File: src/rtl/serial_adder_ctrl_if.sv
// Handshake and operand/result bundle for serial_adder_ctrl.
// The requester drives start/a/b/cin; the adder returns busy/done/sum/cout.
interface serial_adder_ctrl_if #(
    parameter int unsigned WIDTH = 8
);
    logic             start;
    logic [WIDTH-1:0] a;
    logic [WIDTH-1:0] b;
    logic             cin;
    logic             busy;
    logic             done;
    logic [WIDTH-1:0] sum;
    logic             cout;

    modport master (
        output start, a, b, cin,
        input  busy, done, sum, cout
    );

    modport slave (
        input  start, a, b, cin,
        output busy, done, sum, cout
    );
endinterface

File: src/rtl/serial_adder_ctrl.sv
// Bit-serial WIDTH-bit adder: one full adder (two half adders plus OR) is
// stepped LSB first, one bit per clock, behind a start/busy/done handshake.
module serial_adder_ctrl #(
    parameter int unsigned WIDTH = 8
) (
    input  logic               clk,
    input  logic               rst_n,
    serial_adder_ctrl_if.slave bus
);
    localparam int unsigned CW = (WIDTH > 1) ? $clog2(WIDTH) : 1;
    localparam logic [CW-1:0] LAST_BIT = CW'(WIDTH - 1);

    typedef enum logic [1:0] {
        S_IDLE,
        S_ADD,
        S_FIN
    } state_e;

    state_e           state_q, state_d;
    logic [WIDTH-1:0] op_a_q, op_a_d;
    logic [WIDTH-1:0] op_b_q, op_b_d;
    logic [WIDTH-1:0] sum_q, sum_d;
    logic             carry_q, carry_d;
    logic             cout_q, cout_d;
    logic [CW-1:0]    count_q, count_d;

    logic ha1_s, ha1_c, ha2_s, ha2_c, fa_cout;

    always_comb begin
        ha1_s   = op_a_q[0] ^ op_b_q[0];
        ha1_c   = op_a_q[0] & op_b_q[0];
        ha2_s   = ha1_s ^ carry_q;
        ha2_c   = ha1_s & carry_q;
        fa_cout = ha1_c | ha2_c;
    end

    always_comb begin
        state_d = state_q;
        op_a_d  = op_a_q;
        op_b_d  = op_b_q;
        sum_d   = sum_q;
        carry_d = carry_q;
        cout_d  = cout_q;
        count_d = count_q;

        case (state_q)
            S_IDLE: begin
                if (bus.start) begin
                    op_a_d  = bus.a;
                    op_b_d  = bus.b;
                    carry_d = bus.cin;
                    count_d = '0;
                    sum_d   = '0;
                    cout_d  = 1'b0;
                    state_d = S_ADD;
                end
            end
            S_ADD: begin
                carry_d = fa_cout;
                sum_d   = {ha2_s, sum_q[WIDTH-1:1]};
                op_a_d  = op_a_q >> 1;
                op_b_d  = op_b_q >> 1;
                if (count_q == LAST_BIT) begin
                    // Carry-out is latched on the final bit so it is already
                    // valid alongside sum while done is high.
                    cout_d  = fa_cout;
                    count_d = '0;
                    state_d = S_FIN;
                end else begin
                    count_d = count_q + CW'(1);
                end
            end
            S_FIN: begin
                state_d = S_IDLE;
            end
            default: begin
                state_d = S_IDLE;
            end
        endcase
    end

    always_ff @(posedge clk or negedge rst_n) begin
        if (!rst_n) begin
            state_q <= S_IDLE;
            op_a_q  <= '0;
            op_b_q  <= '0;
            sum_q   <= '0;
            carry_q <= 1'b0;
            cout_q  <= 1'b0;
            count_q <= '0;
        end else begin
            state_q <= state_d;
            op_a_q  <= op_a_d;
            op_b_q  <= op_b_d;
            sum_q   <= sum_d;
            carry_q <= carry_d;
            cout_q  <= cout_d;
            count_q <= count_d;
        end
    end

    always_comb begin
        bus.busy = (state_q == S_ADD);
        bus.done = (state_q == S_FIN);
        bus.sum  = sum_q;
        bus.cout = cout_q;
    end
endmodule

File: src/flat_wrapper.sv
// flat-port wrapper written by rule: the top's interface ports become plain ports
module serial_adder_ctrl_flat 
#(
    parameter int unsigned WIDTH = 8
)
  (clk, rst_n, bus_start, bus_a, bus_b, bus_cin, bus_busy, bus_done, bus_sum, bus_cout);
  serial_adder_ctrl_if #(.WIDTH(WIDTH)) bus_i ();
  input  logic clk;
  input  logic rst_n;
  input wire logic [$bits(bus_i.start)-1:0] bus_start;
  input wire logic [$bits(bus_i.a)-1:0] bus_a;
  input wire logic [$bits(bus_i.b)-1:0] bus_b;
  input wire logic [$bits(bus_i.cin)-1:0] bus_cin;
  output wire logic [$bits(bus_i.busy)-1:0] bus_busy;
  output wire logic [$bits(bus_i.done)-1:0] bus_done;
  output wire logic [$bits(bus_i.sum)-1:0] bus_sum;
  output wire logic [$bits(bus_i.cout)-1:0] bus_cout;
  assign bus_i.start = bus_start;
  assign bus_i.a = bus_a;
  assign bus_i.b = bus_b;
  assign bus_i.cin = bus_cin;
  assign bus_busy = bus_i.busy;
  assign bus_done = bus_i.done;
  assign bus_sum = bus_i.sum;
  assign bus_cout = bus_i.cout;
  serial_adder_ctrl #(.WIDTH(WIDTH)) u_core (.clk(clk), .rst_n(rst_n), .bus(bus_i));
endmodule
File: config.mk
export PLATFORM = ihp-sg13g2
export DESIGN_NAME = serial_adder_ctrl_flat
export DESIGN_NICKNAME = d
export VERILOG_FILES = /design/src/rtl/serial_adder_ctrl_if.sv /design/src/rtl/serial_adder_ctrl.sv /design/src/flat_wrapper.sv
export SDC_FILE = /design/constraint.sdc
export NUM_CORES = 1
export LEC_CHECK = 0
export BUFFER_PORTS_ARGS = -buffer_cell sg13g2_buf_4
export CAP_MARGIN = 10
export CORE_UTILIZATION = 54
export DETAILED_ROUTE_END_ITERATION = 8
export GPL_ROUTABILITY_DRIVEN = 0
export PLACE_DENSITY = 0.88
export SKIP_LAST_GASP = 1
export SLEW_MARGIN = 20
export SYNTH_ARGS = -nofsm -noshare
export SYNTH_HDL_FRONTEND = slang
export SYNTH_SLANG_ARGS = --single-unit
File: constraint.sdc
create_clock -name clk -period 1 [get_ports clk]
set_input_delay 0.05 -clock clk [delete_from_list [all_inputs] [get_ports clk]]
set_output_delay 0.05 -clock clk [all_outputs]
set_load 0.01 [all_outputs]
==> out/summary.log, run 1 <==
[floorplan] die boundary height 105 um
[yosys] main area contributors after synthesis dfrbpq_1 57%, mux2_1 16%, mux2_2 4.5%
[yosys] Seq/Total Area, Yosys 0.572
[grt] initial antenna violation count 0
[detailed_routing] average routed wire per standard cell 26.6 um
[yosys] top-area cell type share of the netlist area 0.572
[clock_network] total CTS buffers 9
[clock_network] latest clock arrival within the worst-skew pair 0.22 ns
[sta] transition time at the pin with the least slew margin 0.224 ns
[floorplan] count of pins on the block boundary 31
[worst_hold_path] worst min-delay path category input port to asynchronous set/reset pin
[detailed_routing] violation count after the first detailed-routing iteration 34
[pwr] internal cell power 3740 uW
[outcome] result of the run finished, final reports clean
[yosys] most area-hungry cell type in the Yosys netlist dfrbpq_1
[sta] relative max-transition margin 0.911
[layout] most common cell after layout, fill and taps aside buf_4
[pwr] Peak VDD IR 11.0 mV
[layout] number of antenna repair diodes 0
[placed_design] worst-case setup slack after placement 0.0368 ns
[detailed_routing] post-route ant nets 0
[floorplan] Chip Width 105 um
[critical_path] Setup crit start kind flop
[sta] final setup violating endpoints 0
[placed_design] count of input and output buffers 30
[floorplan] core region area 0.00474 sq mm
[critical_path] startpoint-to-endpoint class of the critical path flop to flop
[critical_path] end of the worst register-to-register path u_core.bus.sum[2]
[grt] pin count of the biggest net entering global routing 9
[clock_network] Worst-path clk slew 0.04 ns
[critical_path] CP Launch Point u_core.state_q[0]
[pwr] relative contribution of the clock network to total power 0.125
[detailed_routing] vias after detailed routing 1028
[detailed_routing] Post-route DRC 0
[sta] Hold WS 0.0305 ns
[sta] Setup TNS Final 0 ns
[layout] highest-count cells in the layout ignoring fill and taps 41 x buf_4, 29 x dfrbpq_1, 23 x mux2_1, 14 x inv_1, 11 x a22oi_1
[clock_network] number of sinks driven by the clock tree 31
[critical_path] Worst Setup End Kind flop
[layout] post-route design area 0.00329 sq mm
[floorplan] starting utilization of the core area 0.561
[layout] layout overhead on the synthesized area 23.9%
[sta] part of the cycle the worst path needs 0.938
[grt] global-route wire length before repair 7.30 mm
[layout] layout cell share with drive strength beyond 1 0.331
[pwr] Combinational Power Share 0.328
[floorplan] total die area 0.0111 sq mm
[sta] clk_skew 0.00420 ns
[yosys] number of cells produced by synthesis 119
[sta] pins over their slew limit 0
[floorplan] Placement Rows 18
[clock_network] deepest level of the CTS H-tree 3
[sta] timing-limited maximum frequency 1070 MHz
[pwr] P per Cell Area 1480 mW/mm^2
[floorplan] number of well taps 0
[yosys] count of cell types in the netlist 21
[grt] global-route congestion overflow total 0
[critical_path] Data arrival, critical path 1.03 ns
[pwr] Leakage Power 0.119 uW
[yosys] nets in the synthesized netlist 139
[detailed_routing] first drt pass iteration count 4
[grt] all-layer global routing usage 0.0637
[pwr] Switching Share 0.230
[yosys] register bit count reported by yosys 31
[critical_path] start of the worst register-to-register path u_core.state_q[0]
[critical_path] Data required, critical path 1.09 ns
[sta] minimum clock period after layout 0.938 ns
[sta] final hold violations 0
[sta] max-fanout violation count 0
[critical_path] depth of the most critical reg-to-reg path 6
[critical_path] flop-to-flop setup slack 0.06 ns
[clock_network] post-cts hold buffer count 0
[clock_network] TritonCTS clock tree built
[layout] Final Net Count 190
[grt] number of global-route vias before repair 1139
[critical_path] maximum fanout encountered on the critical timing path 8
[pwr] switching component of the power 1120 uW
[sta] final setup margin 0.0619 ns
[yosys] synth warn 1
[clock_network] maximum count of clock buffers along a single path 2
[yosys] Mean Syn Cell Area 22.3 sq um
[job] number of maximum-capacitance violations 0
[placed_design] estimated wirelength of the detail-placed design 3.51 mm
[clock_network] Clock Tree Root buf_4
[placed_design] post-detailed-placement cell area 0.00311 sq mm
[yosys] Mapped Area 0.00266 sq mm
[detailed_routing] Via-to-Cell Ratio 6.08
[pwr] register share of total power 0.547
[detailed_routing] total routed wirelength 4.50 mm
timing repair:
item                       4_1_cts  5_1_grt
resized for setup                1        4
setup buffers                    3        1
setup endpoints to repair        1       23
critical path, cell delays in order, from the launching register on:
cell      delay [ns]
dfrbpq_2        0.21
o21ai_1         0.15
buf_4           0.17
buf_8           0.10
buf_8           0.08
a22oi_1         0.06
inv_1           0.05
logic make-up after synthesis:
group | after synthesis | synth area share
compound gates | 23 | 0.0907
xor+xnor | 2 | 0.0109
buf+inv | 20 | 0.0813
flops | 31 | 0.572
mux | 29 | 0.202
simple gates | 14 | 0.0430
how the worst max path moves through the flow:
stage                              endpoint  slack, ns  cells past startpoint
final                     u_core.bus.sum[2]       0.06                      6
after global routing      u_core.bus.sum[2]      -0.01                      6
after CTS                  u_core.op_b_q[6]       0.01                      5
after detailed placement  u_core.bus.sum[2]       0.04                      5
after global placement    u_core.bus.sum[0]       0.11                      5
after floorplan            u_core.op_b_q[0]       0.16                      5
flip-flops by register name, indices dropped and copies added, names as in the netlist:
| register | cells |
|---|---|
| u_core.bus.sum | 8 |
| u_core.count_q | 3 |
| u_core.op_a_q | 8 |
| u_core.bus.cout | 1 |
| u_core.op_b_q | 8 |
| u_core.carry_q | 1 |
| u_core.state_q | 2 |
area by class of cell:
type / count / area, sq um
flip-flops and latches: 31 / 1520
fillers: 209 / 1440
inverters: 14 / 78.0
clock inverters: 1 / 5.44
repair buffers: 46 / 633
clock buffers: 9 / 131
multi-input cells: 68 / 922
stage by stage:
step                      utilization  std cells  power (uW)
final                           0.695        169        4860
after global routing            0.695        169        5100
after CTS                       0.690        168        4850
after detailed placement        0.657        155        4210
after global placement          0.657        155        4110
after floorplan                     -        119        3760
per-layer routing:
metal   wire length [um]  track usage  up-vias
Metal5                 0            0        -
Metal4               146      0.00268        0
Metal3              1970       0.0961       27
Metal2              2380        0.165      463
Metal1                 -            -      538
synth_stat cells:
master    number
a221oi_1       1
buf_2          1
xnor2_1        1
mux2_1        23
nor2_1         4
nand3_1        1
inv_1         14
mux2_2         6
nor3_1         1
xor2_1         1
dfrbpq_1      31
buf_4          1
a21oi_1        1
nand2_1        6
a22oi_1       11
and2_1         1
nand2b_2       1
a21o_1         2
o21ai_1        8
buf_8          3
buf_16         1
power by group through the flow:
stage	Combinational (uW)	Clock, uW	Sequential (uW)
global placement	1470	0	2630
CTS	1580	620	2650
floorplan	1140	0	2610
detailed placement	1550	0	2670
finish	1590	606	2660
global route	1720	677	2700
(Power assumes the default switching activity.)
==> inputs of run 2 (changes only) <==
- BUFFER_PORTS_ARGS: -buffer_cell sg13g2_buf_4 -> default
- CORE_UTILIZATION: 54 -> 55
- DONT_BUFFER_PORTS: default -> 1
- PLACE_DENSITY: 0.88 -> 0.82
==> out/summary.log, run 2 (synthesis gave the netlist of run 1 again) <==
[pwr] relative contribution of the clock network to total power 0.103
[detailed_routing] Via-to-Cell Ratio 6.80
[grt] global-route congestion overflow total 0
[sta] transition time at the pin with the least slew margin 0.179 ns
[floorplan] Chip Width 104 um
[critical_path] depth of the most critical reg-to-reg path 4
[sta] setup repair after global routing missed its margin yes
[detailed_routing] first drt pass iteration count 4
[sta] minimum clock period after layout 0.965 ns
[floorplan] count of pins on the block boundary 31
[detailed_routing] average routed wire per standard cell 30.2 um
[floorplan] number of well taps 0
[sta] part of the cycle the worst path needs 0.965
[detailed_routing] Post-route DRC 0
[clock_network] post-cts hold buffer count 3
[clock_network] maximum count of clock buffers along a single path 2
[critical_path] Worst Setup End Kind flop
[grt] all-layer global routing usage 0.0554
[grt] initial antenna violation count 0
[clock_network] TritonCTS clock tree built
[pwr] register share of total power 0.620
[detailed_routing] post-route ant nets 0
[placed_design] estimated wirelength of the detail-placed design 3.09 mm
[pwr] internal cell power 3290 uW
[outcome] violations in the final reports negative hold slack
[placed_design] worst-case setup slack after placement -0.0416 ns
[critical_path] CP Launch Point u_core.state_q[1]
[pwr] Peak VDD IR 9.48 mV
[sta] final hold violations 31
[clock_network] Clock Tree Root buf_2
[floorplan] starting utilization of the core area 0.565
[placed_design] count of input and output buffers 0
[layout] most common cell after layout, fill and taps aside dfrbpq_1
[pwr] P per Cell Area 1570 mW/mm^2
[clock_network] Worst-path clk slew 0.05 ns
[sta] clk_skew 0.00480 ns
[clock_network] latest clock arrival within the worst-skew pair 0.22 ns
[detailed_routing] total routed wirelength 4.10 mm
[sta] final setup violating endpoints 0
[critical_path] Setup crit start kind flop
[critical_path] start of the worst register-to-register path u_core.state_q[1]
[sta] max-fanout violation count 0
[grt] number of global-route vias before repair 991
[pwr] Leakage Power 0.140 uW
[job] number of maximum-capacitance violations 0
[critical_path] Data required, critical path 1.10 ns
[critical_path] startpoint-to-endpoint class of the critical path flop to flop
[floorplan] total die area 0.0109 sq mm
[floorplan] core region area 0.00470 sq mm
[layout] highest-count cells in the layout ignoring fill and taps 30 x dfrbpq_1, 23 x mux2_1, 14 x inv_1, 13 x buf_2, 11 x a22oi_1
[layout] Final Net Count 157
[outcome] result of the run complete, but fails checks
[sta] final setup margin 0.0354 ns
[sta] timing-limited maximum frequency 1040 MHz
[pwr] switching component of the power 1020 uW
[layout] layout cell share with drive strength beyond 1 0.169
[critical_path] Data arrival, critical path 1.07 ns
[pwr] Combinational Power Share 0.277
[layout] layout overhead on the synthesized area 3.28%
[grt] global-route wire length before repair 6.38 mm
[detailed_routing] violation count after the first detailed-routing iteration 76
[pwr] Switching Share 0.237
[floorplan] die boundary height 104 um
[worst_hold_path] worst min-delay path category input port to asynchronous set/reset pin
[sta] Hold WS -0.0767 ns
[sta] relative max-transition margin 0.929
[floorplan] Placement Rows 18
[critical_path] maximum fanout encountered on the critical timing path 8
[grt] pin count of the biggest net entering global routing 32
[clock_network] total CTS buffers 9
[layout] number of antenna repair diodes 0
[clock_network] deepest level of the CTS H-tree 3
[clock_network] number of sinks driven by the clock tree 31
[detailed_routing] vias after detailed routing 925
[sta] pins over their slew limit 0
[layout] fill cell count 232
-- run 2: cell count changes in the layout (fill, tap and decap cells not counted), moves of 3 or more --
cell / before / now
buf_4: 41 / 1
buf_2: 1 / 13
buf_1: 9 / 5
buf_8: 4 / 0
dlygate4sd3_1: 0 / 3
-- run 2: timing repair --
action                                  4_1_cts  5_1_grt
endpoints found under the setup margin       18       23
gates resized for setup                       4        4
hold endpoints to repair                     34       31
setup buffers                                 2        1
pin swaps                                     1        1
cloned                                        0        0
-- run 2: per-layer routing --
layer	global-route usage	routed length, um
Metal3	0.0755	1550
Metal4	0	122
Metal5	0	0
Metal2	0.157	2430
-- run 2: final cells by class --
| class | count | area, sq um | area share |
|---|---|---|---|
| sequential | 31 | 1520 | 0.554 |
| clock buffer | 9 | 81.6 | 0.0298 |
| clock inverter | 1 | 5.44 | 0.00198 |
| timing repair buffer | 13 | 136 | 0.0496 |
| inverter | 14 | 78.0 | 0.0284 |
| multi-input combinational | 68 | 922 | 0.336 |
-- run 2: path summary, 6_finish.rpt --
check | to | slack (ns)
min | u_core.op_a_q[5] | -0.08
min in group clk | u_core.op_a_q[5] | 0.05
max | u_core.op_b_q[3] | 0.04
min reg2reg | u_core.state_q[0] | 0.32
max reg2reg | u_core.op_b_q[3] | 0.04
max in group asynchronous | u_core.bus.sum[1] | 1.05
-- run 2: critical path: stages (launching register included) --
cell	delay (ns)
dfrbpq_1	0.24
nand2b_2	0.13
buf_2	0.14
mux2_1	0.20
mux2_1	0.13
-- run 2: per-stage QoR --
step                TNS [ns]   util  instance area (sq um)  total power, uW  std cells
finish                     0  0.583                   2740             4320        136
global route          -0.110  0.583                   2740             4540        136
floorplan                  0      -                   2660             3760        119
global placement     -0.0295  0.551                   2590             3770        123
CTS                        0  0.584                   2750             4330        138
detailed placement    -0.255  0.551                   2590             3860        123
-- run 2: power by group through the flow --
| stage | logic [uW] | clock network [uW] | registers, uW |
|---|---|---|---|
| 6_report | 1200 | 443 | 2680 |
| 5_1_grt | 1320 | 497 | 2730 |
| 4_1_cts | 1200 | 448 | 2680 |
| 3_5_place_dp | 1160 | 0 | 2710 |
| 3_3_place_gp | 1090 | 0 | 2680 |
| 2_1_floorplan | 1140 | 0 | 2610 |
==> inputs of run 3 (changes only) <==
- CTS_BUF_LIST: default -> sg13g2_buf_8
==> out/summary.log, run 3 (synthesis gave the netlist of run 1 again) <==
[clock_network] total CTS buffers 9
[grt] number of global-route vias before repair 999
[critical_path] flop-to-flop setup slack 0.05 ns
[detailed_routing] average routed wire per standard cell 31.4 um
[worst_hold_path] worst hold endpoint u_core.carry_q
[clock_network] TritonCTS clock tree built
[sta] pins over their slew limit 0
[floorplan] Chip Width 104 um
[clock_network] number of sinks driven by the clock tree 31
[critical_path] startpoint-to-endpoint class of the critical path flop to flop
[floorplan] starting utilization of the core area 0.565
[layout] Final Net Count 163
[sta] final setup violating endpoints 0
[detailed_routing] Metal4 wire length 148 um
[pwr] relative contribution of the clock network to total power 0.202
[pwr] switching component of the power 1160 uW
[pwr] Peak VDD IR 6.85 mV
[critical_path] Data arrival, critical path 1.00 ns
[layout] fill cell count 213
[floorplan] number of well taps 0
[sta] part of the cycle the worst path needs 0.953
[critical_path] start of the worst register-to-register path u_core.state_q[0]
[floorplan] core region area 0.00470 sq mm
[placed_design] estimated wirelength of the detail-placed design 3.09 mm
[pwr] register share of total power 0.544
[clock_network] deepest level of the CTS H-tree 3
[grt] initial antenna violation count 0
[critical_path] end of the worst register-to-register path u_core.op_b_q[0]
[worst_hold_path] cell count of the worst hold path 2
[sta] clk_skew 0.00235 ns
[critical_path] Data required, critical path 1.04 ns
[layout] number of antenna repair diodes 0
[worst_hold_path] beginning of the worst hold path bus_cin
[detailed_routing] wire length on Metal2 2.68 mm
[floorplan] count of pins on the block boundary 31
[layout] layout overhead on the synthesized area 9.36%
[pwr] Combinational Power Share 0.255
[placed_design] number of placed instances with taps included 123
[floorplan] Placement Rows 18
[clock_network] maximum count of clock buffers along a single path 2
[sta] minimum clock period after layout 0.953 ns
[pwr] Leakage Power 0.135 uW
[clock_network] Clock Tree Root buf_8
[sta] timing-limited maximum frequency 1050 MHz
[detailed_routing] violation count after the first detailed-routing iteration 72
[sta] relative max-transition margin 0.914
[critical_path] depth of the most critical reg-to-reg path 4
[critical_path] Worst Setup End Kind flop
[sta] transition time at the pin with the least slew margin 0.217 ns
[grt] global-route wire length before repair 6.61 mm
[detailed_routing] post-route ant nets 0
[critical_path] Setup crit start kind flop
[pwr] internal cell power 3790 uW
[job] number of maximum-capacitance violations 0
[sta] final hold violations 0
[grt] global-route congestion overflow total 0
[outcome] result of the run finished, final reports clean
[detailed_routing] vias after detailed routing 973
[grt] pin count of the biggest net entering global routing 18
[layout] layout cell share with drive strength beyond 1 0.162
[worst_hold_path] worst min-delay path category input port to flop
[floorplan] total die area 0.0109 sq mm
[pwr] P per Cell Area 1710 mW/mm^2
[floorplan] die boundary height 104 um
[detailed_routing] Post-route DRC 0
[layout] highest-count cells in the layout ignoring fill and taps 31 x dfrbpq_1, 23 x mux2_1, 15 x inv_1, 11 x a22oi_1, 11 x buf_1
[grt] all-layer global routing usage 0.0582
[clock_network] latest clock arrival within the worst-skew pair 0.16 ns
[placed_design] count of input and output buffers 0
[layout] most common cell after layout, fill and taps aside dfrbpq_1
[detailed_routing] Via-to-Cell Ratio 6.85
[sta] max-fanout violation count 0
[detailed_routing] total routed wirelength 4.46 mm
[pwr] Switching Share 0.235
[critical_path] CP Launch Point u_core.state_q[0]
[detailed_routing] Metal3 wire length 1.64 mm
[layout] final non-filler cell total 142
[sta] Hold WS 0.0325 ns
[detailed_routing] first drt pass iteration count 4
[sta] setup repair after global routing missed its margin yes
[critical_path] maximum fanout encountered on the critical timing path 6
[clock_network] Worst-path clk slew 0.02 ns
## run 3: cell count changes in the layout (fill, tap and decap cells not counted), sizes merged
| cell | previous run | this run |
|---|---|---|
| buf | 19 | 26 |
| dlygate4sd3 | 3 | 2 |
## run 3: stage by stage
stage                util  total power [uW]  setup WS, ns  cell area (sq um)  TNS (ns)
finish              0.618              4960        0.0469               2900         0
global route        0.618              5190       -0.0265               2900   -0.0315
CTS                 0.608              4930        0.0147               2860         0
detailed placement  0.551              3860       -0.0416               2590    -0.255
global placement    0.551              3770      -0.00716               2590   -0.0295
floorplan               -              3760         0.161               2660         0
## run 3: how the worst max path moves through the flow
stage | endpoint | slack [ns] | cells past startpoint
after detailed placement | u_core.bus.sum[0] | -0.04 | 5
after global routing | u_core.bus.sum[0] | -0.03 | 5
final | u_core.op_b_q[0] | 0.05 | 4
after CTS | u_core.bus.sum[0] | 0.01 | 5
after global placement | u_core.bus.sum[1] | -0.007 | 5
after floorplan | u_core.op_b_q[0] | 0.16 | 5
## run 3: worst max-delay path, stage by stage (launching register included)
cell and delay, ns:
dfrbpq_1 0.22, o21ai_1 0.20, buf_2 0.16, buf_1 0.10, mux2_1 0.16
## run 3: layout make-up
type	count	area [sq um]	share of cell area
Sequential cell	31	1520	0.523
Multi-Input combinational cell	68	925	0.319
Clock buffer	9	212	0.0731
Timing Repair Buffer	19	167	0.0575
Inverter	14	76.2	0.0262
Clock inverter	1	5.44	0.00187
## run 3: metal layers
metal	up-vias	track usage	part of all wire
Metal4	0	0	0.033
Metal2	455	0.168	0.60
Metal5	-	0	0
Metal3	28	0.0768	0.37
Metal1	490	-	-
## run 3: repair_timing
action,in CTS,in global routing
hold buffers,2,0
resized for setup,3,4
setup buffers,2,4
pin swaps,1,1
hold endpoints to repair,17,0
endpoints found under the setup margin,16,23
## run 3: power by group through the flow
| stage | combinational, uW | clock, uW | sequential (uW) |
|---|---|---|---|
| after floorplan | 1140 | 0 | 2610 |
| after global placement | 1090 | 0 | 2680 |
| after detailed placement | 1160 | 0 | 2710 |
| after CTS | 1230 | 1000 | 2700 |
| after global routing | 1370 | 1060 | 2750 |
| final | 1260 | 999 | 2700 |
